This design was run with a modified .lib file in place of the original IHP SG13G2 PDK's. Gate delays, capacitances and power were changed (see the excerpt below), so these are not the results of the original IHP SG13G2. The PDK's .lef, .gds and wire RC files are unchanged.

`src/rtl/ahb_pkg.sv`:
```
// Shared AHB transfer, burst and response types plus a beats-per-burst helper.
// Declarations only: no state, no latency, no flow control.
package ahb_pkg;

    typedef enum logic [1:0] {
        TRANS_IDLE   = 2'd0,
        TRANS_BUSY   = 2'd1,
        TRANS_NONSEQ = 2'd2,
        TRANS_SEQ    = 2'd3
    } transfer_t;

    typedef enum logic [2:0] {
        BURST_SINGLE = 3'd0,
        BURST_INCR   = 3'd1,
        BURST_WRAP4  = 3'd2,
        BURST_INCR4  = 3'd3,
        BURST_WRAP8  = 3'd4,
        BURST_INCR8  = 3'd5,
        BURST_WRAP16 = 3'd6,
        BURST_INCR16 = 3'd7
    } burst_t;

    typedef enum logic [1:0] {
        RESP_OKAY  = 2'd0,
        RESP_ERROR = 2'd1,
        RESP_RETRY = 2'd2,
        RESP_SPLIT = 2'd3
    } resp_t;

    // Undefined-length bursts (SINGLE/INCR) count as one beat: nothing to hold for.
    function automatic logic [4:0] burst_beats(input burst_t b);
        case (b)
            BURST_WRAP4,  BURST_INCR4:  burst_beats = 5'd4;
            BURST_WRAP8,  BURST_INCR8:  burst_beats = 5'd8;
            BURST_WRAP16, BURST_INCR16: burst_beats = 5'd16;
            default:                    burst_beats = 5'd1;
        endcase
    endfunction

endpackage

```
`src/rtl/ahb_arbiter_if.sv`:
```
// Arbiter bus bundle: master modport is the arbiter side, slave modport the fabric side.
// HSPLIT lane exists only when AHB_ARB_SPLIT_EN is defined.
import ahb_pkg::*;

interface ahb_arbiter_if #(
    parameter int NUM_MASTERS = 4,
    parameter int MW          = $clog2(NUM_MASTERS)
);
    logic [NUM_MASTERS-1:0] HBUSREQ;
    logic [NUM_MASTERS-1:0] HLOCK;
    transfer_t              HTRANS;
    burst_t                 HBURST;
    logic                   HREADY;
    resp_t                  HRESP;
`ifdef AHB_ARB_SPLIT_EN
    logic [NUM_MASTERS-1:0] HSPLIT;
`endif
    logic [NUM_MASTERS-1:0] HGRANT;
    logic [MW-1:0]          HMASTER;
    logic                   HMASTLOCK;

    modport master (
        input  HBUSREQ, HLOCK, HTRANS, HBURST, HREADY, HRESP,
`ifdef AHB_ARB_SPLIT_EN
        input  HSPLIT,
`endif
        output HGRANT, HMASTER, HMASTLOCK
    );

    modport slave (
        output HBUSREQ, HLOCK, HTRANS, HBURST, HREADY, HRESP,
`ifdef AHB_ARB_SPLIT_EN
        output HSPLIT,
`endif
        input  HGRANT, HMASTER, HMASTLOCK
    );

endinterface

```
`src/rtl/ahb_arb_picker.sv`:
```
// Combinational one-hot picker: first set request searching upward from start_i (rr) or from 0 (fixed).
// Zero latency; returns all-zero when nothing is requested.
module ahb_arb_picker #(
    parameter int N  = 4,
    parameter int IW = $clog2(N)
) (
    input  logic [N-1:0]  req_i,
    input  logic [IW-1:0] start_i,
    input  logic          rr_mode_i,
    output logic [N-1:0]  gnt_o
);
    localparam int          IW1 = IW + 1;
    localparam logic [IW:0] NL  = IW1'(N);

    logic [IW:0] base;
    logic [IW:0] idx;
    logic        found;

    always_comb begin
        gnt_o = '0;
        found = 1'b0;
        idx   = '0;
        base  = rr_mode_i ? {1'b0, start_i} : '0;
        for (int k = 0; k < N; k++) begin
            idx = base + IW1'(k);
            if (idx >= NL) idx = idx - NL;
            if (!found && req_i[idx[IW-1:0]]) begin
                gnt_o[idx[IW-1:0]] = 1'b1;
                found              = 1'b1;
            end
        end
    end

endmodule

```
`src/rtl/ahb_arbiter.sv`:
```
// AHB arbiter: fixed-priority/round-robin grant held across fixed bursts and locks; SPLIT masking with AHB_ARB_SPLIT_EN.
// HGRANT one edge after request, HMASTER one HREADY edge later; all outputs freeze while HREADY is low.
import ahb_pkg::*;

module ahb_arbiter #(
    parameter int NUM_MASTERS    = 4,
    parameter int DEFAULT_MASTER = 0,
    parameter int ARB_MODE       = 1,
    parameter int MW             = $clog2(NUM_MASTERS)
) (
    input logic           HCLK,
    input logic           HRESETn,
    ahb_arbiter_if.master bus
);
    localparam logic [1:0] ST_ARB    = 2'd0;
    localparam logic [1:0] ST_BURST  = 2'd1;
    localparam logic [1:0] ST_LOCKED = 2'd2;

    localparam logic [NUM_MASTERS-1:0] DEF_GNT = {{(NUM_MASTERS-1){1'b0}}, 1'b1} << DEFAULT_MASTER;
    localparam logic [MW-1:0]          DEF_IDX = MW'(DEFAULT_MASTER);

    logic [NUM_MASTERS-1:0] grant_q, grant_d;
    logic [MW-1:0]          hmaster_q, hmaster_d;
    logic                   mastlock_q, mastlock_d;
    logic [3:0]             rem_q, rem_d;
    logic [MW-1:0]          last_q, last_d;
    logic [MW-1:0]          owner_idx, win_idx, start_idx;
    logic [1:0]             owner_state;
    logic [NUM_MASTERS-1:0] split_mask, cand, pick;

    always_comb begin
        owner_idx = '0;
        win_idx   = '0;
        for (int i = 0; i < NUM_MASTERS; i++) begin
            if (grant_q[i]) owner_idx = MW'(i);
            if (pick[i])    win_idx   = MW'(i);
        end
    end

    // Any non-OKAY response abandons the burst, even during its wait-state cycle.
    always_comb begin
        rem_d = rem_q;
        if (bus.HRESP != RESP_OKAY) begin
            rem_d = '0;
        end else if (bus.HREADY) begin
            case (bus.HTRANS)
                TRANS_NONSEQ: rem_d = 4'(burst_beats(bus.HBURST) - 5'd1);
                TRANS_SEQ:    rem_d = (rem_q != 4'd0) ? rem_q - 4'd1 : 4'd0;
                default:      rem_d = rem_q;
            endcase
        end
    end

    // Release one beat early (rem_next == 1) so the next owner's NONSEQ follows the last address.
    always_comb begin
        if (bus.HLOCK[owner_idx])  owner_state = ST_LOCKED;
        else if (rem_d > 4'd1)     owner_state = ST_BURST;
        else                       owner_state = ST_ARB;
    end

`ifdef AHB_ARB_SPLIT_EN
    logic [NUM_MASTERS-1:0] split_q, split_d, split_set;

    always_comb begin
        split_set = '0;
        if (bus.HRESP == RESP_SPLIT && !bus.HREADY) split_set[hmaster_q] = 1'b1;
        split_d = (split_q & ~bus.HSPLIT) | split_set;
    end

    always_ff @(posedge HCLK or negedge HRESETn) begin
        if (!HRESETn) split_q <= '0;
        else          split_q <= split_d;
    end

    assign split_mask = split_q;
`else
    assign split_mask = '0;
`endif

    assign cand      = bus.HBUSREQ & ~split_mask;
    assign start_idx = (last_q == MW'(NUM_MASTERS - 1)) ? '0 : last_q + 1'b1;

    ahb_arb_picker #(
        .N  (NUM_MASTERS),
        .IW (MW)
    ) u_picker (
        .req_i     (cand),
        .start_i   (start_idx),
        .rr_mode_i (ARB_MODE == 1),
        .gnt_o     (pick)
    );

    always_comb begin
        grant_d    = grant_q;
        last_d     = last_q;
        hmaster_d  = hmaster_q;
        mastlock_d = mastlock_q;
        if (bus.HREADY) begin
            hmaster_d  = owner_idx;
            mastlock_d = bus.HLOCK[owner_idx];
            if (owner_state == ST_ARB) begin
                if (|cand) begin
                    grant_d = pick;
                    last_d  = win_idx;
                end else begin
                    grant_d = DEF_GNT;
                end
            end
        end
    end

    always_ff @(posedge HCLK or negedge HRESETn) begin
        if (!HRESETn) begin
            grant_q    <= DEF_GNT;
            hmaster_q  <= DEF_IDX;
            mastlock_q <= 1'b0;
            rem_q      <= '0;
            last_q     <= DEF_IDX;
        end else begin
            grant_q    <= grant_d;
            hmaster_q  <= hmaster_d;
            mastlock_q <= mastlock_d;
            rem_q      <= rem_d;
            last_q     <= last_d;
        end
    end

    assign bus.HGRANT    = grant_q;
    assign bus.HMASTER   = hmaster_q;
    assign bus.HMASTLOCK = mastlock_q;

endmodule

```
`src/flat_wrapper.sv`:
```
// flat-port wrapper written by rule: the top's interface ports become plain ports
module ahb_arbiter_flat 
#(
    parameter int NUM_MASTERS    = 4,
    parameter int DEFAULT_MASTER = 0,
    parameter int ARB_MODE       = 1,
    parameter int MW             = $clog2(NUM_MASTERS)
)
  (HCLK, HRESETn, bus_HBUSREQ, bus_HLOCK, bus_HTRANS, bus_HBURST, bus_HREADY, bus_HRESP, bus_HGRANT, bus_HMASTER, bus_HMASTLOCK);
  ahb_arbiter_if #(.NUM_MASTERS(NUM_MASTERS), .MW(MW)) bus_i ();
  input logic HCLK;
  input logic HRESETn;
  input wire logic [$bits(bus_i.HBUSREQ)-1:0] bus_HBUSREQ;
  input wire logic [$bits(bus_i.HLOCK)-1:0] bus_HLOCK;
  input wire logic [$bits(bus_i.HTRANS)-1:0] bus_HTRANS;
  input wire logic [$bits(bus_i.HBURST)-1:0] bus_HBURST;
  input wire logic [$bits(bus_i.HREADY)-1:0] bus_HREADY;
  input wire logic [$bits(bus_i.HRESP)-1:0] bus_HRESP;
  output wire logic [$bits(bus_i.HGRANT)-1:0] bus_HGRANT;
  output wire logic [$bits(bus_i.HMASTER)-1:0] bus_HMASTER;
  output wire logic [$bits(bus_i.HMASTLOCK)-1:0] bus_HMASTLOCK;
  assign bus_i.HBUSREQ = bus_HBUSREQ;
  assign bus_i.HLOCK = bus_HLOCK;
  assign bus_i.HTRANS = bus_HTRANS;
  assign bus_i.HBURST = bus_HBURST;
  assign bus_i.HREADY = bus_HREADY;
  assign bus_i.HRESP = bus_HRESP;
  assign bus_HGRANT = bus_i.HGRANT;
  assign bus_HMASTER = bus_i.HMASTER;
  assign bus_HMASTLOCK = bus_i.HMASTLOCK;
  ahb_arbiter #(.NUM_MASTERS(NUM_MASTERS), .DEFAULT_MASTER(DEFAULT_MASTER), .ARB_MODE(ARB_MODE), .MW(MW)) u_core (.HCLK(HCLK), .HRESETn(HRESETn), .bus(bus_i));
endmodule
```
`config.mk`:
```
export PLATFORM = ihp-sg13g2
export DESIGN_NAME = ahb_arbiter_flat
export DESIGN_NICKNAME = d
export VERILOG_FILES = /design/src/rtl/ahb_pkg.sv /design/src/rtl/ahb_arbiter_if.sv /design/src/rtl/ahb_arb_picker.sv /design/src/rtl/ahb_arbiter.sv /design/src/flat_wrapper.sv
export SDC_FILE = /design/constraint.sdc
export NUM_CORES = 1
export LEC_CHECK = 0
export BUFFER_PORTS_ARGS = -buffer_cell sg13g2_buf_2
export CAP_MARGIN = 20
export CORE_AREA = 30 30 93 96
export DETAILED_ROUTE_END_ITERATION = 7
export DIE_AREA = 0 0 123 126
export LIB_FILES = /design/modified/sg13g2_stdcell_typ_1p20V_25C.lib
export PLACE_DENSITY = 0.71
export SLEW_MARGIN = 10
export SYNTH_ARGS = -nofsm -noshare
export SYNTH_HDL_FRONTEND = slang
export SYNTH_SLANG_ARGS = --single-unit
export TNS_END_PERCENT = 100
```
`constraint.sdc`:
```
create_clock -name HCLK -period 1.7 [get_ports HCLK]
set_clock_uncertainty 0.2 [all_clocks]
set_input_delay 0.34 -clock HCLK [delete_from_list [all_inputs] [get_ports HCLK]]
set_output_delay 0.34 -clock HCLK [all_outputs]
set_load 0.1 [all_outputs]
```
`ihp-sg13g2_excerpts/config.mk`:
```
# Excerpt of ihp-sg13g2/config.mk
# A value set with ?= is a default, which the design's own settings replace.
export DONT_USE_CELLS += \
sg13g2_lgcp_1 \
sg13g2_sighold \
sg13g2_slgcp_1 \
sg13g2_dfrbp_2
export IO_PLACER_V ?= Metal2
export IO_PLACER_H ?= Metal3
export CORE_MARGIN ?= 17.5
export PLACE_DENSITY ?= 0.65
export MIN_ROUTING_LAYER    ?= Metal2
export MAX_ROUTING_LAYER    ?= Metal5
```
`ihp-sg13g2_excerpts/tech.lef`:
```
# Excerpt of ihp-sg13g2/lef/sg13g2_tech.lef
LAYER Metal2
  TYPE ROUTING ;
  DIRECTION VERTICAL ;
  PITCH 0.48 ;
  WIDTH 0.20 ;
END Metal2
LAYER Metal3
  TYPE ROUTING ;
  DIRECTION HORIZONTAL ;
  PITCH 0.42 ;
  WIDTH 0.20 ;
END Metal3
LAYER Metal4
  TYPE ROUTING ;
  DIRECTION VERTICAL ;
  PITCH 0.48 ;
  WIDTH 0.20 ;
END Metal4
LAYER Metal5
  TYPE ROUTING ;
  DIRECTION HORIZONTAL ;
  PITCH 0.42 ;
  WIDTH 0.20 ;
END Metal5
# Excerpt of ihp-sg13g2/lef/sg13g2_stdcell.lef
SITE CoreSite
  CLASS CORE ;
  SIZE 0.48 BY 3.78 ;
END CoreSite
```
`ihp-sg13g2_excerpts/setRC.tcl`:
```
# Excerpt of ihp-sg13g2/setRC.tcl
# Resistance in kohm and capacitance in pF, per um of wire. Final timing uses extracted values instead.
set_layer_rc -layer Metal2 -resistance 2.53519E-03 -capacitance 1.69121E-04
set_layer_rc -layer Metal3 -resistance 1.54329E-03 -capacitance 1.82832E-04
set_layer_rc -layer Metal4 -resistance 6.31424E-04 -capacitance 1.66454E-04
set_layer_rc -layer Metal5 -resistance 6.84051E-04 -capacitance 8.57431E-05
set_wire_rc -signal -resistance 2.07259E-03 -capacitance 1.73072E-04
set_wire_rc -clock -resistance 2.48603E-03 -capacitance 1.44812E-04
```
`ihp-sg13g2_excerpts/modified/cells.lib`:
```
/* Modified .lib (not the original IHP SG13G2 values) */
/* An excerpt, not the whole library; the values are the modified ones that the flow read. It holds,
   for a selection of cell families, the type with the most instances after synthesis of run 1. Some
   cells of the worst setup path after synthesis of run 1 are included. Some of that path's arcs
   have their delay table, with only the index points near the path's slews and loads. Where several
   tables fit an arc's edges, the slowest sets its delay; tables that set no delay on this path are
   left out. The other tables are samples, cut to their first index points. Other cells, attributes
   and tables are omitted. */
/* /design/modified/sg13g2_stdcell_typ_1p20V_25C.lib (modified) */
library (sg13g2_stdcell_typ_1p20V_25C) {
  delay_model : table_lookup;
  capacitive_load_unit (1,pf);
  leakage_power_unit : "1pW";
  time_unit : "1ns";
  voltage_unit : "1V";
  nom_voltage : 1.2;
  power_lut_template (POWER_7x7ds1) {
    variable_1 : input_transition_time;
    variable_2 : total_output_net_capacitance;
  }
  lu_table_template (TIMING_DELAY_7x7ds1) {
    variable_1 : input_net_transition;
    variable_2 : total_output_net_capacitance;
  }
  power_lut_template (passive_POWER_7x1ds1) {
    variable_1 : input_transition_time;
  }
  cell (sg13g2_a21oi_1) {
    area : 9.072;
    cell_leakage_power : 282.758;
    pin (Y) {
      direction : "output";
      function : "!((A1*A2)+B1)";
      timing () {
        related_pin : "A2";
        timing_sense : negative_unate;
        timing_type : combinational;
        cell_fall (TIMING_DELAY_7x7ds1) {
          index_1 ("0.6408, 1.263, 2.5074");
          index_2 ("0.001, 0.0234, 0.039");
          values ( \
            "0.228852, 0.513786, 0.650045", \
            "0.299484, 0.698229, 0.87521", \
            "0.396003, 0.950385, 1.20083" \
          );
        }
      }
    }
    pin (A1) {
      direction : "input";
      capacitance : 0.00313448;
    }
    pin (A2) {
      direction : "input";
      capacitance : 0.00317147;
    }
    pin (B1) {
      direction : "input";
      capacitance : 0.00299342;
    }
  }
  cell (sg13g2_dfrbpq_1) {
    area : 48.9888;
    cell_leakage_power : 750.459;
    pin (Q) {
      direction : "output";
      function : "IQ";
      timing () {
        related_pin : "CLK";
        timing_sense : non_unate;
        timing_type : rising_edge;
        cell_rise (TIMING_DELAY_7x7ds1) {
          index_1 ("0.0186, 0.0966");
          index_2 ("0.0648, 0.108, 0.18");
          values ( \
            "0.579196, 0.784808, 1.12739", \
            "0.644391, 0.850139, 1.19294" \
          );
        }
      }
    }
    pin (CLK) {
      direction : "input";
      capacitance : 0.00246502;
      internal_power () {
        rise_power (passive_POWER_7x1ds1) {
          index_1 ("0.0186, 0.0966, 0.174");
          values ( \
            "0.0195528, 0.0188691, 0.0189158" \
          );
        }
      }
    }
    pin (D) {
      direction : "input";
      capacitance : 0.00126346;
    }
    pin (RESET_B) {
      direction : "input";
      capacitance : 0.00452713;
    }
    ff (IQ,IQN) {
      clear : "RESET_B'";
      clocked_on : "CLK";
      next_state : "D";
    }
  }
  cell (sg13g2_inv_1) {
    area : 5.4432;
    cell_leakage_power : 126.636;
    pin (Y) {
      direction : "output";
      function : "!(A)";
      timing () {
        related_pin : "A";
        timing_sense : negative_unate;
        timing_type : combinational;
        cell_rise (TIMING_DELAY_7x7ds1) {
          index_1 ("0.0186, 0.0966");
          index_2 ("0.001, 0.0234, 0.039");
          values ( \
            "0.0246776, 0.101876, 0.153764", \
            "0.0478001, 0.152855, 0.20681" \
          );
        }
      }
    }
    pin (A) {
      direction : "input";
      capacitance : 0.00283878;
    }
  }
  cell (sg13g2_mux2_1) {
    area : 18.144;
    cell_leakage_power : 330.094;
    pin (X) {
      direction : "output";
      function : "(!S*A0)+(S*A1)";
      timing () {
        related_pin : "S";
        timing_sense : negative_unate;
        timing_type : combinational;
        when : "(A0 * !A1)";
        cell_fall (TIMING_DELAY_7x7ds1) {
          index_1 ("0.0966, 0.174, 0.3294, 0.6408");
          index_2 ("0.001, 0.0234");
          values ( \
            "0.20811, 0.287976", \
            "0.233852, 0.313575", \
            "0.270776, 0.350613", \
            "0.324785, 0.404651" \
          );
        }
      }
    }
    pin (A0) {
      direction : "input";
      capacitance : 0.00347569;
    }
    pin (A1) {
      direction : "input";
      capacitance : 0.00360576;
    }
    pin (S) {
      direction : "input";
      capacitance : 0.00631289;
    }
  }
  cell (sg13g2_nand2_1) {
    area : 7.2576;
    cell_leakage_power : 201.489;
    pin (Y) {
      direction : "output";
      function : "!(A*B)";
      internal_power () {
        related_pin : "B";
        rise_power (POWER_7x7ds1) {
          index_1 ("0.0186, 0.0966");
          index_2 ("0.001, 0.0234, 0.039");
          values ( \
            "0.00189897, 0.0020426, 0.00201857", \
            "0.00175046, 0.00191008, 0.00191514" \
          );
        }
      }
    }
    pin (A) {
      direction : "input";
      capacitance : 0.00291479;
    }
    pin (B) {
      direction : "input";
      capacitance : 0.0030079;
    }
  }
  cell (sg13g2_nand2b_2) {
    area : 14.5152;
    pin (Y) {
      direction : "output";
      function : "!(!A_N*B)";
      timing () {
        related_pin : "B";
        timing_sense : negative_unate;
        timing_type : combinational;
        cell_fall (TIMING_DELAY_7x7ds1) {
          index_1 ("0.174, 0.3294, 0.6408");
          index_2 ("0.001, 0.0468, 0.078");
          values ( \
            "0.0662677, 0.226881, 0.305623", \
            "0.0837267, 0.288972, 0.380849", \
            "0.108987, 0.381706, 0.498397" \
          );
        }
      }
    }
    pin (A_N) {
      direction : "input";
      capacitance : 0.00222168;
    }
    pin (B) {
      direction : "input";
      capacitance : 0.00567182;
    }
  }
  cell (sg13g2_nor2_1) {
    area : 7.2576;
    cell_leakage_power : 116.922;
    pin (Y) {
      direction : "output";
      function : "!(A+B)";
    }
    pin (A) {
      direction : "input";
      capacitance : 0.00276702;
    }
    pin (B) {
      direction : "input";
      capacitance : 0.00265634;
    }
  }
  cell (sg13g2_nor3_2) {
    area : 16.3296;
    pin (Y) {
      direction : "output";
      function : "!(A+B+C)";
      timing () {
        related_pin : "C";
        timing_sense : negative_unate;
        timing_type : combinational;
        cell_rise (TIMING_DELAY_7x7ds1) {
          index_1 ("0.0966, 0.174, 0.3294");
          index_2 ("0.001, 0.0468");
          values ( \
            "0.086214, 0.35072", \
            "0.103901, 0.388676", \
            "0.128201, 0.462282" \
          );
        }
      }
    }
    pin (A) {
      direction : "input";
      capacitance : 0.00524132;
    }
    pin (B) {
      direction : "input";
      capacitance : 0.00523414;
    }
    pin (C) {
      direction : "input";
      capacitance : 0.00507038;
    }
  }
  cell (sg13g2_o21ai_1) {
    area : 9.072;
    cell_leakage_power : 188.694;
    pin (Y) {
      direction : "output";
      function : "!((A1+A2)*B1)";
      timing () {
        related_pin : "A1";
        timing_sense : negative_unate;
        timing_type : combinational;
        cell_rise (TIMING_DELAY_7x7ds1) {
          index_1 ("0.0186, 0.0966");
          index_2 ("0.001, 0.0234, 0.039");
          values ( \
            "0.0915729, 0.306369, 0.453448", \
            "0.130627, 0.350764, 0.498231" \
          );
        }
      }
      internal_power () {
        related_pin : "B1";
        rise_power (POWER_7x7ds1) {
          index_1 ("0.0186, 0.0966");
          index_2 ("0.001, 0.0234, 0.039");
          values ( \
            "0.00267552, 0.00348686, 0.00347482", \
            "0.00243322, 0.00311398, 0.00317555" \
          );
        }
      }
    }
    pin (A1) {
      direction : "input";
      capacitance : 0.00354013;
    }
    pin (A2) {
      direction : "input";
      capacitance : 0.00350763;
    }
    pin (B1) {
      direction : "input";
      capacitance : 0.00337011;
    }
  }
  cell (sg13g2_or4_1) {
    area : 14.5152;
    cell_leakage_power : 250.7;
    pin (X) {
      direction : "output";
      function : "(A+B+C+D)";
      timing () {
        related_pin : "A";
        timing_sense : positive_unate;
        timing_type : combinational;
        cell_rise (TIMING_DELAY_7x7ds1) {
          index_1 ("0.0186, 0.0966");
          index_2 ("0.001, 0.0234, 0.039");
          values ( \
            "0.072954, 0.148166, 0.195886", \
            "0.11948, 0.194527, 0.242263" \
          );
        }
      }
    }
    pin (A) {
      direction : "input";
      capacitance : 0.00328657;
    }
    pin (B) {
      direction : "input";
      capacitance : 0.00317138;
    }
    pin (C) {
      direction : "input";
      capacitance : 0.00312978;
    }
    pin (D) {
      direction : "input";
      capacitance : 0.00302551;
    }
  }
}
```
# results with the modified .lib
# [Yosys cells after proc, flatten, opt, wreduce, memory -nomap -nowiden]
# Cells that the tools add are included.
[word_totals] reg_bits=13 in_bits=18 output_inout_bits=7 wordCells=107
[op_classes] n_addsub=10 order_cmp=14 n_eq_ne=9 n_mux=47 n_bitwise=3 reduce_logical=19
[op_table] operator="$mux W4" count=11
[op_table] operator="$mux W2" count=10
[op_table] operator="$lt A2 B3 Y1 const B" count=5
[op_table] operator="$mux W1" count=15
[op_table] operator="$eq A3 B3 Y1 const B" count=4
[op_table] operator="$or A4 B4 Y4" count=3
[op_table] operator="$pmux W4 S3" count=1
[op_table] operator="$bmux W1 S2" count=5
[op_table] operator="$ge A3 B3 Y1 const B" count=3
[op_table] operator="$demux W1 S2" count=4
[op_table] operator="$ge A2 B1 Y1 const B" count=4
[op_table] operator="$pmux W4 S2" count=1
[op_table] operator="$sub A2 B1 Y2 const B" count=4
[op_table] operator="$sub A4 B1 Y4 const B" count=2
[op_table] operator="$logic_and A1 B1 Y1" count=7
[op_table] operator="$add A2 B2 Y3 const B" count=2
[op_table] operator="$eq A2 B2 Y1 const B" count=3
[op_table] operator="$eq A3 B2 Y1 const B" count=2
[op_table] operator="$reduce_or A2 Y1" count=3
[op_table] operator="$gt A4 B1 Y1 const B" count=1
[op_table] operator="$reduce_bool A4 Y1" count=1
[op_table] operator="$reduce_or A4 Y1" count=1
[op_table] operator="$add A2 B1 Y3 const B" count=1
[op_table] operator="$ge A2 B3 Y1 const B" count=1
[op_table] operator="other kinds (6)" count=8

# [Logic depth before layout (Yosys ltp)]
# Gate-level depths: netlist of run 1.
[logic_depth] ltp_word=19 ltp_mapped=6 depth_no_buf=6

# [Modules after synthesis]
# A second synthesis of run 1 with hierarchy kept.
[hier_totals] hier_cells=137 hier_area_um2=1970.3
[modules_own_cells] mod="ahb_arbiter" instances=1 cells_each=85 area_each_um2=1384.3 seq_area_each_um2=636.9
[modules_own_cells] mod="ahb_arb_picker" instances=1 cells_each=52 area_each_um2=586.0 seq_area_each_um2=0.0

# [Worst setup path before layout of run 1]
# OpenSTA, ideal clock, no wires.
[synth_path] path_type="reg-to-reg" startpoint="reg u_core.grant_q[2] (netlist: u_core.bus.HGRANT[2])" endpoint="reg u_core.grant_q[3] (netlist: u_core.bus.HGRANT[3])" setup_ns=0.231 arrival_time_ns=2.007 required_ns=1.269 path_slack_ns=-0.738 stages_incl_launch_ff=6 path_buffers=0 period_less_slack_ns=2.438 cell_sequence="dfrbpq_1 -> a21oi_1 -> a221oi_1 -> nand2b_2 -> nor3_2 -> mux2_1"
[synth_via] elab_chain_cells=7
[synth_rtl] element="start: declaration" line_no="ahb_arbiter.sv:22" rtl="logic [NUM_MASTERS-1:0] grant_q, grant_d;"
[synth_rtl] element="start signal: assignment" line_no="ahb_arbiter.sv:120" rtl="grant_q <= grant_d;"
[synth_rtl] element="$mux W2 (2 in series)" line_no="ahb_arbiter.sv:35" rtl="if (grant_q[i]) owner_idx = MW'(i);"
[synth_rtl] element="$bmux W1 S2" line_no="ahb_arbiter.sv:56" rtl="if (bus.HLOCK[owner_idx]) owner_state = ST_LOCKED;"
[synth_rtl] element="$mux W1 (implied by the code)" line_no="ahb_arbiter.sv:56"
[synth_rtl] element="$mux W2" line_no="ahb_arbiter.sv:56"
[synth_rtl] element="$logic_not A2 Y1" line_no="ahb_arbiter.sv:101" rtl="if (owner_state == ST_ARB) begin"
[synth_rtl] element="$reduce_and A2 Y1 (no line)"
# Every way passes these cells. The select of a mux whose other input is x is not followed.
# A chain may end at the register's enable or synchronous reset.

# [Worst setup path in the final report of run 1]
[layout_path] startpoint="reg u_core.rem_q[0]" endpoint="reg u_core.last_q[0]"
[layout_via] elab_chain_cells=10 elab_cells_between_ends=11 cone_classes="add/sub (1); order compare (1); mux (6); reduce/logical (3)"
[layout_rtl] element="start: declaration" line_no="ahb_arbiter.sv:25" rtl="logic [3:0] rem_q, rem_d;"
[layout_rtl] element="start signal: assignment" line_no="ahb_arbiter.sv:123" rtl="rem_q <= rem_d;"
[layout_rtl] element="$sub A4 B1 Y4 or $reduce_bool A4 Y1 (tied branches)" line_no="ahb_arbiter.sv:48" rtl="TRANS_SEQ: rem_d = (rem_q != 4'd0) ? rem_q - 4'd1 : 4'd0;"
[layout_rtl] element="$mux W4 *" line_no="ahb_arbiter.sv:48"
[layout_rtl] element="$pmux W4 S2 *" line_no="ahb_arbiter.sv:46" rtl="case (bus.HTRANS)"
[layout_rtl] element="$mux W4 *" line_no="ahb_arbiter.sv:45" rtl="end else if (bus.HREADY) begin"
[layout_rtl] element="$mux W4 *" line_no="ahb_arbiter.sv:43" rtl="if (bus.HRESP != RESP_OKAY) begin"
[layout_rtl] element="net u_core.rem_d[2]" line_no="ahb_arbiter.sv:25"
[layout_rtl] element="$gt A4 B1 Y1 *" line_no="ahb_arbiter.sv:57" rtl="else if (rem_d > 4'd1) owner_state = ST_BURST;"
[layout_rtl] element="$mux W1 *" line_no="ahb_arbiter.sv:57"
[layout_rtl] element="$mux W2 *" line_no="ahb_arbiter.sv:56"
[layout_rtl] element="$logic_not A2 Y1 *" line_no="ahb_arbiter.sv:101"
[layout_rtl] element="$reduce_and A3 Y1 (no line) *"
[layout_rtl] element="end signal: assignment" line_no="ahb_arbiter.sv:124" rtl="last_q <= last_d;"
[layout_rtl] element="end: declaration" line_no="ahb_arbiter.sv:26" rtl="logic [MW-1:0] last_q, last_d;"
# The timed path passes the listed nets; every way through them passes the cells marked *.

# [The excerpt's cells in the synthesized netlist of run 1]
[synth_cells_by_type] cell="dfrbpq_1" count=13 total_area_um2=636.9
[synth_cells_by_type] cell="inv_1" count=12 total_area_um2=65.3
[synth_cells_by_type] cell="o21ai_1" count=11 total_area_um2=99.8
[synth_cells_by_type] cell="nand2_1" count=10 total_area_um2=72.6
[synth_cells_by_type] cell="nor2_1" count=10 total_area_um2=72.6
[synth_cells_by_type] cell="a21oi_1" count=7 total_area_um2=63.5
[synth_cells_by_type] cell="mux2_1" count=4 total_area_um2=72.6
[synth_cells_by_type] cell="nor3_2" count=2 total_area_um2=32.7
[synth_cells_by_type] cell="or4_1" count=2 total_area_um2=29.0
[synth_cells_by_type] cell="nand2b_2" count=1 total_area_um2=14.5
[synth_cells_by_type] cell="types not in the excerpt (16)" count=25 total_area_um2=284.8
[synth_cells_by_type] cell="total" count=97 total_area_um2=1444.2

# [Worst setup path after synthesis of run 1, arc by arc]
# OpenSTA, ideal clock, no wires.
[synth_launch] path_type="reg-to-reg" launch_clock_arrival_ns=0.0000
[synth_arcs] cell="dfrbpq_1" arc="CLK->Q" edges="rise->rise" in_slew_ns=0.0000 output_load_pF=0.1098 arc_delay_ns=0.7779 t_out_ns=0.7779
[synth_arcs] cell="a21oi_1" arc="A2->Y" edges="rise->fall" in_slew_ns=0.7732 output_load_pF=0.0031 arc_delay_ns=0.2725 t_out_ns=1.0504
[synth_arcs] cell="a221oi_1" arc="B2->Y" edges="fall->rise" in_slew_ns=0.2147 output_load_pF=0.0088 arc_delay_ns=0.3577 t_out_ns=1.4081
[synth_arcs] cell="nand2b_2" arc="B->Y" edges="rise->fall" in_slew_ns=0.3315 output_load_pF=0.0159 arc_delay_ns=0.1509 t_out_ns=1.5590
[synth_arcs] cell="nor3_2" arc="C->Y" edges="fall->rise" in_slew_ns=0.1185 output_load_pF=0.0202 arc_delay_ns=0.2042 t_out_ns=1.7632
[synth_arcs] cell="mux2_1" arc="S->X" edges="rise->fall" in_slew_ns=0.2110 output_load_pF=0.0013 arc_delay_ns=0.2436 t_out_ns=2.0068
[synth_path_end] arrival_time_ns=2.0068 required_ns=1.2689 path_slack_ns=-0.7379

# results with the modified .lib
==> results.md, run 1 <==
* Outcome: finished, violations left
* Failing checks: negative setup slack
* Sequential Power Share at 0.557
* LEAKAGE at between 300 and 400 nW
* Placed instance area at approximately 1800 um2
* Max Transition Viols Final at 0
* Drt wl/cell at about 21 um
* Clock Path Buffers at 2
* Synth Cell Area at roughly 1400 um2
* Row count at 17
* Worst slew pin tran at around 0.34 ns
* Tot GR Track Use at 0.0273
* Synth warn at 1
* Die Y at ~130 um
* Post-synthesis sequential area ratio at 0.441
* Post-synth top flop: dfrbpq_1
* Max Freq at 0.517 GHz
* Class of the worst hold path: in2reg
* Ant. Diodes at 0
* Vias/cell at around 5.6
* Synth cell types at 26
* Vias in the first global route at 799
* MaxCap Viol Count at 0
* CTS Sinks at 13
* Area of the core at roughly 4000 um2
* Area leader, netlist: dfrbpq_1
* R2R Path End: u_core.last_q[0]
* GPL Wtd Cong at about 0.53
* Reg2Reg Setup Slack at -0.23 ns
* Sw Ratio at 0.279
* Die Footprint at between 15,000 and 20,000 um2
* Critical path startpoint category: register
* Final instance area at between 1500 and 2000 um2
* Avg Synthesized Cell Area at between 10 and 15 um2
* Number of synthesized register bits at 13
* Combinational Power Share at 0.380
* Metal3 wire len at between 1 and 1.5 mm
* Share of cells above drive strength 1 at 0.303
* PortBufs at 23
* Initial Util at 0.360
* Top Metal Used: Metal4
* Skew-Pair Late Insertion Delay at ~0.27 ns
* Max VDD drop at 8.04 mV
* Setup_tns at -1.27 ns
* Area share of the leading cell type in the synthesized netlist at 0.441
* Net switching power figure at 0.506 mW
* Layout area overhead at 29.3%
* CP Max Fanout at 5
* Min Tclk post-route at 1.93 ns
* Initial DRC count at 24
* Post-DP HPWL at 2.57 mm
* Initial antenna violation count at 0
* Syn nets at approximately 120
* Data required time of the critical path at 1.61 ns
* Hold path cells at 3
* Global route overflow at 0
* Worst setup EP type: register
* Tap cells at 0
* Unrepaired setup endpoints after global routing: true
* CTS buffer count at 3
* Metal4 Wirelength at approximately 44 um
* Die X-Extent at approximately 120 um
* Max-fanout violation count at 0
* IO Count at 25
* Commonest non-fill, non-tap cell in the layout: buf_2
* First-pass GRT wire length at 4.88 mm
* WHS Endpoint: u_core.rem_q[3]
* Final hold vios at 0
* Nets at about 160
* Worst-case headroom to the max-slew limit at 0.864
* Crit path DAT at between 1.5 and 2 ns
* Internal at approximately 1.3 mW
* Synth area leaders: dfrbpq_1 (44%), o21ai_1 (6.9%), mux2_1 (5.0%)
* WS Path Type: reg2reg
* # DRC at 0
* Reg-to-Reg Start: u_core.rem_q[0]
* Final period utilization at 1.14
* Cells after Synth at 97
* Hold Crit Start: bus_HRESP[1]
* Pwr dens at approximately 970 nW/um2
* Clk Tree Root Cell: buf_2
* Endpoints failing setup at 6
* Routed Wire Length at 3.00 mm
* Cells on worst reg2reg path at 6
* Clk network pwr share at 0.063
* Worst-path clk slew at ~0.11 ns
* Pre-CTS WS at -0.340 ns
* H-tree levels at 1
* Largest net degree at the start of global routing at 9
* Vias at 800
* Setup ws final at -0.234 ns
* Metal2 wire length at between 1 and 1.5 mm
* Final ANT Viol Nets at 0
* CTS tree: built
* DR pass1 iterations at 4
* Leading cell types in the layout, fill and taps excluded: buf_2 (27), buf_1 (16), inv_1 (12), o21ai_1 (11)
==> logic make-up after synthesis <==
family / count (synthesis) / synth area share
and+or+nand+nor: 44 / 0.290
AOI/OAI and AO/OA: 23 / 0.160
DFF: 13 / 0.441
buffers and inverters: 12 / 0.0452
muxes: 5 / 0.0641
==> timing repair <==
item	in CTS	in global routing
gates resized for setup	4	3
pin swaps	3	0
setup buffers	1	1
hold buffers	0	0
endpoints found under the setup margin	8	9
==> how the worst max path moves through the flow <==
| stage | startpoint | cells past startpoint | end | slack, ns |
|---|---|---|---|---|
| after floorplan | u_core.bus.HGRANT[1] | 6 | u_core.bus.HGRANT[3] | -0.38 |
| final | u_core.rem_q[0] | 6 | u_core.last_q[0] | -0.23 |
| after global routing | u_core.rem_q[0] | 6 | u_core.last_q[0] | -0.36 |
| after detailed placement | bus_HREADY | 7 | u_core.last_q[0] | -0.34 |
| after CTS | u_core.rem_q[0] | 6 | u_core.last_q[0] | -0.25 |
| after global placement | bus_HREADY | 7 | u_core.last_q[1] | -0.27 |
==> area by class of cell <==
type	count	area, um2
flip-flops and latches	13	646
inverters	12	65.3
multi-input cells	72	748
fillers	240	2140
clock buffers	4	34.5
repair buffers	41	374
==> worst max-delay path, stage by stage (launching register included) <==
cell      delay [ns]
dfrbpq_2        0.41
o21ai_1         0.15
nand2b_1        0.09
a221oi_1        0.24
nor2_2          0.14
nor4_2          0.27
mux2_1          0.25
==> layer usage <==
metal / vias to the layer above / global-route usage
Metal2: 353 / 0.0627
Metal1: 433 / -
Metal5: - / 0
Metal4: 0 / 0
Metal3: 14 / 0.0480
==> stage by stage <==
step / utilization / power, mW / instances / hold WS (ns)
CTS: 0.462 / 1.80 / 143 / 0.246
finish: 0.466 / 1.81 / 142 / 0.245
global placement: 0.448 / 1.67 / 138 / 0.268
detailed placement: 0.448 / 1.68 / 138 / 0.280
floorplan: - / 1.50 / 97 / 0.261
global route: 0.466 / 1.87 / 142 / 0.254
==> state kept, by name, indices dropped and copies added (netlist names) <==
signal	cells
u_core.bus.HGRANT	4
u_core.rem_q	4
u_core.bus.HMASTER	2
u_core.last_q	2
u_core.bus.HMASTLOCK	1
==> power groups by stage <==
stage          Sequential [mW]  Clock (mW)  Combinational (mW)
2_1_floorplan             1.24           0               0.266
3_3_place_gp              1.03           0               0.642
3_5_place_dp              1.03           0               0.652
4_1_cts                   1.01       0.116               0.670
5_1_grt                   1.02       0.128               0.728
6_report                  1.01       0.114               0.689
==> synth_stat cells (2+ instances only) <==
master and n:
nor2b_1 2, nor3_1 3, a21oi_1 7, nand2_1 10, nor3_2 2, mux2_1 4
or4_1 2, dfrbpq_1 13, nor2_1 10, nand3_1 2, a221oi_1 2, nand2b_1 5
o21ai_1 11, inv_1 12
Note: power is estimated with default switching activity, not from simulation.
==> inputs of run 2 (changes only) <==
--- a/config.mk
+++ b/config.mk
@@ -7,13 +7,14 @@
 export LEC_CHECK = 0
 export BUFFER_PORTS_ARGS = -buffer_cell sg13g2_buf_2
 export CAP_MARGIN = 20
-export CORE_AREA = 30 30 93 96
+export CORE_MARGIN = 30
+export CORE_UTILIZATION = 50
 export DETAILED_ROUTE_END_ITERATION = 7
-export DIE_AREA = 0 0 123 126
 export LIB_FILES = /design/modified/sg13g2_stdcell_typ_1p20V_25C.lib
-export PLACE_DENSITY = 0.71
+export PLACE_DENSITY = 0.86
 export SLEW_MARGIN = 10
 export SYNTH_ARGS = -nofsm -noshare
 export SYNTH_HDL_FRONTEND = slang
+export SYNTH_HIERARCHICAL = 1
 export SYNTH_SLANG_ARGS = --single-unit
 export TNS_END_PERCENT = 100
# results with the modified .lib
==> run 2 against run 1 <==
  * Final area rose by 36%
  * Routed wire length grew 53%
  * The run still ends with negative setup slack unresolved
  * Die area fell by 2.7%
  * Sequential power is 4% lower
  * Fmax fell by 24%
==> results.md, run 2 <==
* Number of synthesized register bits at 13
* IO Count at 25
* Failing checks: negative setup slack
* Worst-case headroom to the max-slew limit at 0.839
* Initial Util at 0.522
* Clock Path Buffers at 2
* Post-synth top flop: dfrbpq_1
* Tap cells at 0
* Crit path DAT at roughly 2.4 ns
* Synth Cell Area at between 1500 and 2000 um2
* Critical path startpoint category: register
* CTS Sinks at 13
* Max stage delay cell, worst path: dfrbpq_2
* Metal2 wire length at between 2 and 3 mm
* Metal3 wire len at 1.61 mm
* Global route overflow at 0
* Synth area leaders: dfrbpq_1 (32%), mux2_1 (7.4%), o21ai_1 (5.1%)
* Ant. Diodes at 0
* Avg Synthesized Cell Area at ~14 um2
* Die Y at 123 um
* Commonest non-fill, non-tap cell in the layout: buf_1
* Worst slew pin tran at roughly 0.40 ns
* Skew-Pair Late Insertion Delay at 0.28 ns
* Tot GR Track Use at 0.0385
* Clk Tree Root Cell: buf_2
* Share of cells above drive strength 1 at 0.253
* Pwr dens at approximately 830 nW/um2
* Metal4 Wirelength at about 190 um
* Most Frequent Cell on Critical Path: xor2_1
* CTS buffer count at 3
* Net switching power figure at between 0.6 and 0.7 mW
* Area share of the leading cell type in the synthesized netlist at 0.323
* Max Transition Viols Final at 0
* Min Tclk post-route at roughly 2.5 ns
* Worst setup EP type: register
* Initial antenna violation count at 0
* H-tree levels at 1
* Hold_buf cts at 0
* Sw Ratio at 0.291
* Fill count at ~190
* MaxCap Viol Count at 0
* Setup_tns at -4.61 ns
* DR pass1 iterations at 4
* Final hold vios at 0
* Final period utilization at 1.49
* Area of the core at between 3000 and 4000 um2
* Max Freq at ~0.39 GHz
* Initial DRC count at around 120
* # DRC at 0
* Row count at 16
* Data required time of the critical path at around 1.6 ns
* GPL Wtd Cong at approximately 0.52
* Drt wl/cell at between 20 and 25 um
* Max-fanout violation count at 0
* Vias at 1,223
* Placed instance area at about 2400 um2
* Pre-CTS WS at -0.699 ns
* Die Footprint at about 15,000 um2
* LEAKAGE at 236 nW
* Endpoints failing setup at 9
* Post-synthesis sequential area ratio at 0.323
* Most frequent cell after synthesis: inv_1
* First-pass GRT wire length at 6.93 mm
* CTS tree: built
* Final ANT Viol Nets at 0
* Clk network pwr share at 0.056
* Routed Wire Length at between 4 and 5 mm
* Area leader, netlist: dfrbpq_1
* Setup ws final at -0.837 ns
* Worst-path clk slew at 0.12 ns
* Post-DP HPWL at about 3.7 mm
* CP cell instances: xor2_1 -> xor2_1 -> a221oi_1 -> o21ai_1 -> buf_2 -> nand2b_1 -> nand3_1 -> inv_2 -> a21o_1 -> mux2_1
* Internal at 1.50 mW
* Nets at about 220
* CP Max Fanout at 3
* Final total power at ~2.1 mW
* Largest stage delay on the critical path at about 0.4 ns
* Synth warn at 5
* Finished Layout Cells at approximately 200
* Vias/cell at about 6.2
* Max VDD drop at between 5 and 6 mV
* Synth cell types at 30
* Outcome: finished, violations left
* Final instance area at ~2500 um2
* Die X-Extent at ~120 um
* Class of the worst hold path: in2async
* Placed insts at 190
* Leading cell types in the layout, fill and taps excluded: buf_1 (30), buf_2 (27), inv_1 (13), o21ai_1 (11)
* Combinational Power Share at 0.488
* Vias in the first global route at around 1,200
* Layout area overhead at 28.8%
* PortBufs at 23
* Synth top cells by count: inv_1 (14), dfrbpq_1 (13), o21ai_1 (11)
* Cells after Synth at between 100 and 150
* Largest net degree at the start of global routing at 11
* WS Path Type: reg2reg
* Unrepaired setup endpoints after global routing: true
* Sequential Power Share at 0.457
-- run 2: changes by cell type after synthesis, sizes merged, moves of 3 or more --
cell	delta
nand4	+4
a21oi	-3
xor2	+3
nor4	+5
and2	+4
nor2b	+5
mux2	+4
a21o	+3
or2	+5
buf	+4
-- run 2: area by class of cell --
type	count	area, um2	share of cell area
multi-input combinational	105	1190	0.470
sequential	13	646	0.254
timing repair buffer	59	564	0.222
inverter	14	78.0	0.0307
clock buffer	4	34.5	0.0136
tie	3	21.8	0.00858
-- run 2: stage by stage --
stage,util,hold WS (ns)
floorplan,-,0.269
global placement,0.626,0.269
detailed placement,0.626,0.296
CTS,0.662,0.226
global route,0.673,0.212
finish,0.673,0.234
-- run 2: logic make-up (layout without fill, tap and decap cells) --
logic type,after synthesis,count (layout),synth area share
flops,13,13,0.323
xor+xnor,3,3,0.0221
simple gates,65,65,0.308
other cells,1,3,0.00368
compound gates,26,26,0.138
buf+inv,18,77,0.0820
mux,11,11,0.122
-- run 2: metal layers --
layer	GRT usage	share of wire	vias up
Metal2	0.110	0.60	552
Metal5	0	0.00044	-
Metal4	0	0.042	2
Metal3	0.0515	0.35	54
Metal1	-	-	615
-- run 2: worst paths after layout --
kind	startpoint	end	slack (ns)	depth (start not counted)
min in group HCLK	bus_HRESP[1]	u_core/rem_q[0]	0.30	4
max in group asynchronous	HRESETn	u_core/bus.HGRANT[0]	0.78	2
worst min register to register	u_core/bus.HMASTER[1]	u_core/bus.HMASTER[1]	0.35	2
worst max register to register	u_core/last_q[1]	u_core/last_q[0]	-0.84	10
worst max-delay path	u_core/last_q[1]	u_core/last_q[0]	-0.84	10
worst min-delay path	HRESETn	u_core/rem_q[0]	0.23	1
-- run 2: critical path, delay by kind of cell, from the launching register on --
kind,cells,cell delay [ns]
and+or+nand+nor,2,0.22
AOI/OAI and AO/OA,3,0.67
muxes,1,0.12
xor gates and xnor gates,2,0.43
buffers and inverters,2,0.31
DFF,1,0.40
-- run 2: power by group through the flow --
stage | logic [mW] | registers, mW | clock network (mW)
floorplan | 0.611 | 1.15 | 0
global placement | 0.896 | 0.981 | 0
detailed placement | 0.912 | 0.986 | 0
CTS | 0.992 | 0.966 | 0.118
global route | 1.09 | 0.971 | 0.130
finish | 1.03 | 0.966 | 0.117
-- run 2: timing repair --
action | 4_1_cts | 5_1_grt
gates resized for setup | 15 | 6
setup buffers | 3 | 2
pin swaps | 6 | 9
setup endpoints to repair | 12 | 13
==> inputs of run 3 (changes only) <==
--- a/config.mk
+++ b/config.mk
@@ -7,11 +7,11 @@
 export LEC_CHECK = 0
 export BUFFER_PORTS_ARGS = -buffer_cell sg13g2_buf_2
 export CAP_MARGIN = 20
-export CORE_MARGIN = 30
-export CORE_UTILIZATION = 50
+export CORE_AREA = 30 30 93 96
 export DETAILED_ROUTE_END_ITERATION = 7
+export DIE_AREA = 0 0 123 126
 export LIB_FILES = /design/modified/sg13g2_stdcell_typ_1p20V_25C.lib
-export PLACE_DENSITY = 0.86
+export PLACE_DENSITY = 0.83
 export SLEW_MARGIN = 10
 export SYNTH_ARGS = -nofsm -noshare
 export SYNTH_HDL_FRONTEND = slang
==> constraint.sdc (replaced) <==
create_clock -name HCLK -period 2.8 [get_ports HCLK]
set_clock_uncertainty 0.2 [all_clocks]
set_input_delay 0.56 -clock HCLK [delete_from_list [all_inputs] [get_ports HCLK]]
set_output_delay 0.56 -clock HCLK [all_outputs]
set_load 0.1 [all_outputs]
# results with the modified .lib
==> run 3 against run 2 <==
  * The flow now finishes without violations
  * Combinational power down 50%
  * Critical endpoint unchanged
  * Sequential power down 40%
  * Largest cell class unchanged
  * Cell count is 14% lower
  * First-iteration DRC count is 67% lower
  * Fmax is 0.76% lower
==> results.md, run 3 (synthesized netlist as in run 2, its figures left out) <==
* Routed Wire Length at a little under 4 mm
* Die X-Extent at between 100 and 150 um
* Multi-input gate area at approximately 1200 um2
* Reg-to-Reg Start: u_core/last_q[0]
* Area of the core at about 4000 um2
* Reg2Reg Setup Slack at ~0.24 ns
* LEAKAGE at 324 nW
* WHS Endpoint: u_core/bus.HMASTER[1]
* WS Path Type: reg2reg
* Register area at approximately 640 um2
* R2R Path End: u_core/last_q[0]
* Max VDD drop at between 3 and 4 mV
* MaxCap Viol Count at 0
* Hold Crit Start: u_core/bus.HMASTER[1]
* Final ANT Viol Nets at 0
* Die Footprint at 15,500 um2
* Min Tclk post-route at ~2.6 ns
* Final hold vios at 0
* CTS buffer count at 3
* First-pass GRT wire length at approximately 6 mm
* GPL Wtd Cong at 0.520
* Die Y at between 100 and 150 um
* Metal4 Wirelength at 61 um
* CTS resizes at 0
* Initial antenna violation count at 0
* Finished Layout Cells at 171
* Final instance area at 2210 um2
* Setup repair bufs after CTS at 0
* Ant. Diodes at 0
* Setup_tns at 0 ns
* CTS Sinks at 13
* Worst setup EP type: register
* Critical path startpoint category: register
* Tap cells at 0
* Metal2 wire length at 2.30 mm
* Max Freq at between 0.3 and 0.4 GHz
* Skew-Pair Late Insertion Delay at roughly 0.28 ns
* Worst slew pin tran at 0.430 ns
* Worst-case headroom to the max-slew limit at 0.829
* Tot GR Track Use at 0.0330
* Post-DP HPWL at approximately 3.3 mm
* Leading cell types in the layout, fill and taps excluded: buf_2 (26), inv_1 (14), dfrbpq_1 (13), o21ai_1 (11), buf_1 (10)
* Net switching power figure at about 0.34 mW
* Final period utilization at 0.913
* DR pass1 iterations at 4
* Fill count at between 200 and 250
* Clk Tree Root Cell: buf_2
* Nets at between 150 and 200
* Data required time of the critical path at 2.70 ns
* H-tree levels at 1
* PortBufs at 23
* Combinational Power Share at 0.443
* Layout area overhead at 12.1%
* Outcome: complete, no violations
* Max Transition Viols Final at 0
* Placed instance area at around 2200 um2
* Hold path cells at 2
* Global route overflow at 0
* Vias at around 1,100
* Clk network pwr share at 0.058
* IO Count at 25
* Drt wl/cell at about 23 um
* # DRC at 0
* Largest net degree at the start of global routing at 11
* Crit path DAT at around 2.5 ns
* Unrepaired setup endpoints after global routing: false
* Initial DRC count at 39
* Pwr dens at roughly 530 nW/um2
* Initial Util at 0.491
* Internal at about 0.83 mW
* Cells on worst reg2reg path at 8
* Clock Path Buffers at 2
* Top Metal Used: Metal5
* Worst-path clk slew at ~0.1 ns
* Final total power at 1.17 mW
* Commonest non-fill, non-tap cell in the layout: buf_2
* Max-fanout violation count at 0
* Vias/cell at between 6 and 7
* CP Max Fanout at 3
* Class of the worst hold path: reg2reg
* Vias in the first global route at approximately 1,000
* Row count at 17
* Sequential Power Share at 0.499
* Metal3 wire len at 1.49 mm
* Placed insts at 167
* Share of cells above drive strength 1 at 0.187
* Hold_buf cts at 0
* CTS tree: built
* Endpoints failing setup at 0
* Sw Ratio at 0.293
run 3: cell type report:
| class | count | area share |
|---|---|---|
| inverters | 14 | 0.0345 |
| multi-input cells | 105 | 0.528 |
| clock buffers | 4 | 0.0156 |
| repair buffers | 32 | 0.124 |
| tie cells | 3 | 0.00986 |
| flip-flops and latches | 13 | 0.288 |
run 3: per-layer routing:
layer / GRT usage / up-vias
Metal5: 0 / -
Metal2: 0.0908 / 475
Metal3: 0.0468 / 21
Metal1: - / 561
Metal4: 0 / 2
run 3: how the worst max path moves through the flow:
stage	start	endpoint	slack [ns]
after CTS	u_core/last_q[0]	u_core/last_q[0]	0.24
after global placement	bus_HREADY	u_core/bus.HGRANT[1]	0.33
after detailed placement	bus_HREADY	u_core/bus.HGRANT[0]	0.26
after global routing	u_core/last_q[0]	u_core/last_q[0]	0.08
final	u_core/last_q[0]	u_core/last_q[0]	0.24
after floorplan	u_core/bus.HGRANT[1]	u_core/bus.HGRANT[2]	0.40
run 3: metrics by stage:
| step | setup WS (ns) | hold slack, ns | utilization |
|---|---|---|---|
| 2_1_floorplan | 0.397 | 0.279 | - |
| 5_1_grt | 0.0806 | 0.367 | 0.551 |
| 6_report | 0.244 | 0.323 | 0.551 |
| 4_1_cts | 0.235 | 0.325 | 0.551 |
| 3_5_place_dp | 0.262 | 0.273 | 0.542 |
| 3_3_place_gp | 0.327 | 0.274 | 0.542 |
run 3: worst max-delay path, stage by stage (launching register included):
cell and delay, ns:
dfrbpq_1 0.42, xor2_1 0.28, nand2_1 0.24, mux4_1 0.28, nor3_1 0.25, and2_1 0.25, a21o_1 0.14, a21o_1 0.19
mux2_1 0.12
run 3: power groups by stage:
stage | clock network [mW] | logic [mW] | registers, mW
2_1_floorplan | 0 | 0.374 | 0.695
3_3_place_gp | 0 | 0.507 | 0.597
3_5_place_dp | 0 | 0.517 | 0.597
4_1_cts | 0.0696 | 0.518 | 0.585
5_1_grt | 0.0755 | 0.547 | 0.587
6_report | 0.0683 | 0.519 | 0.584
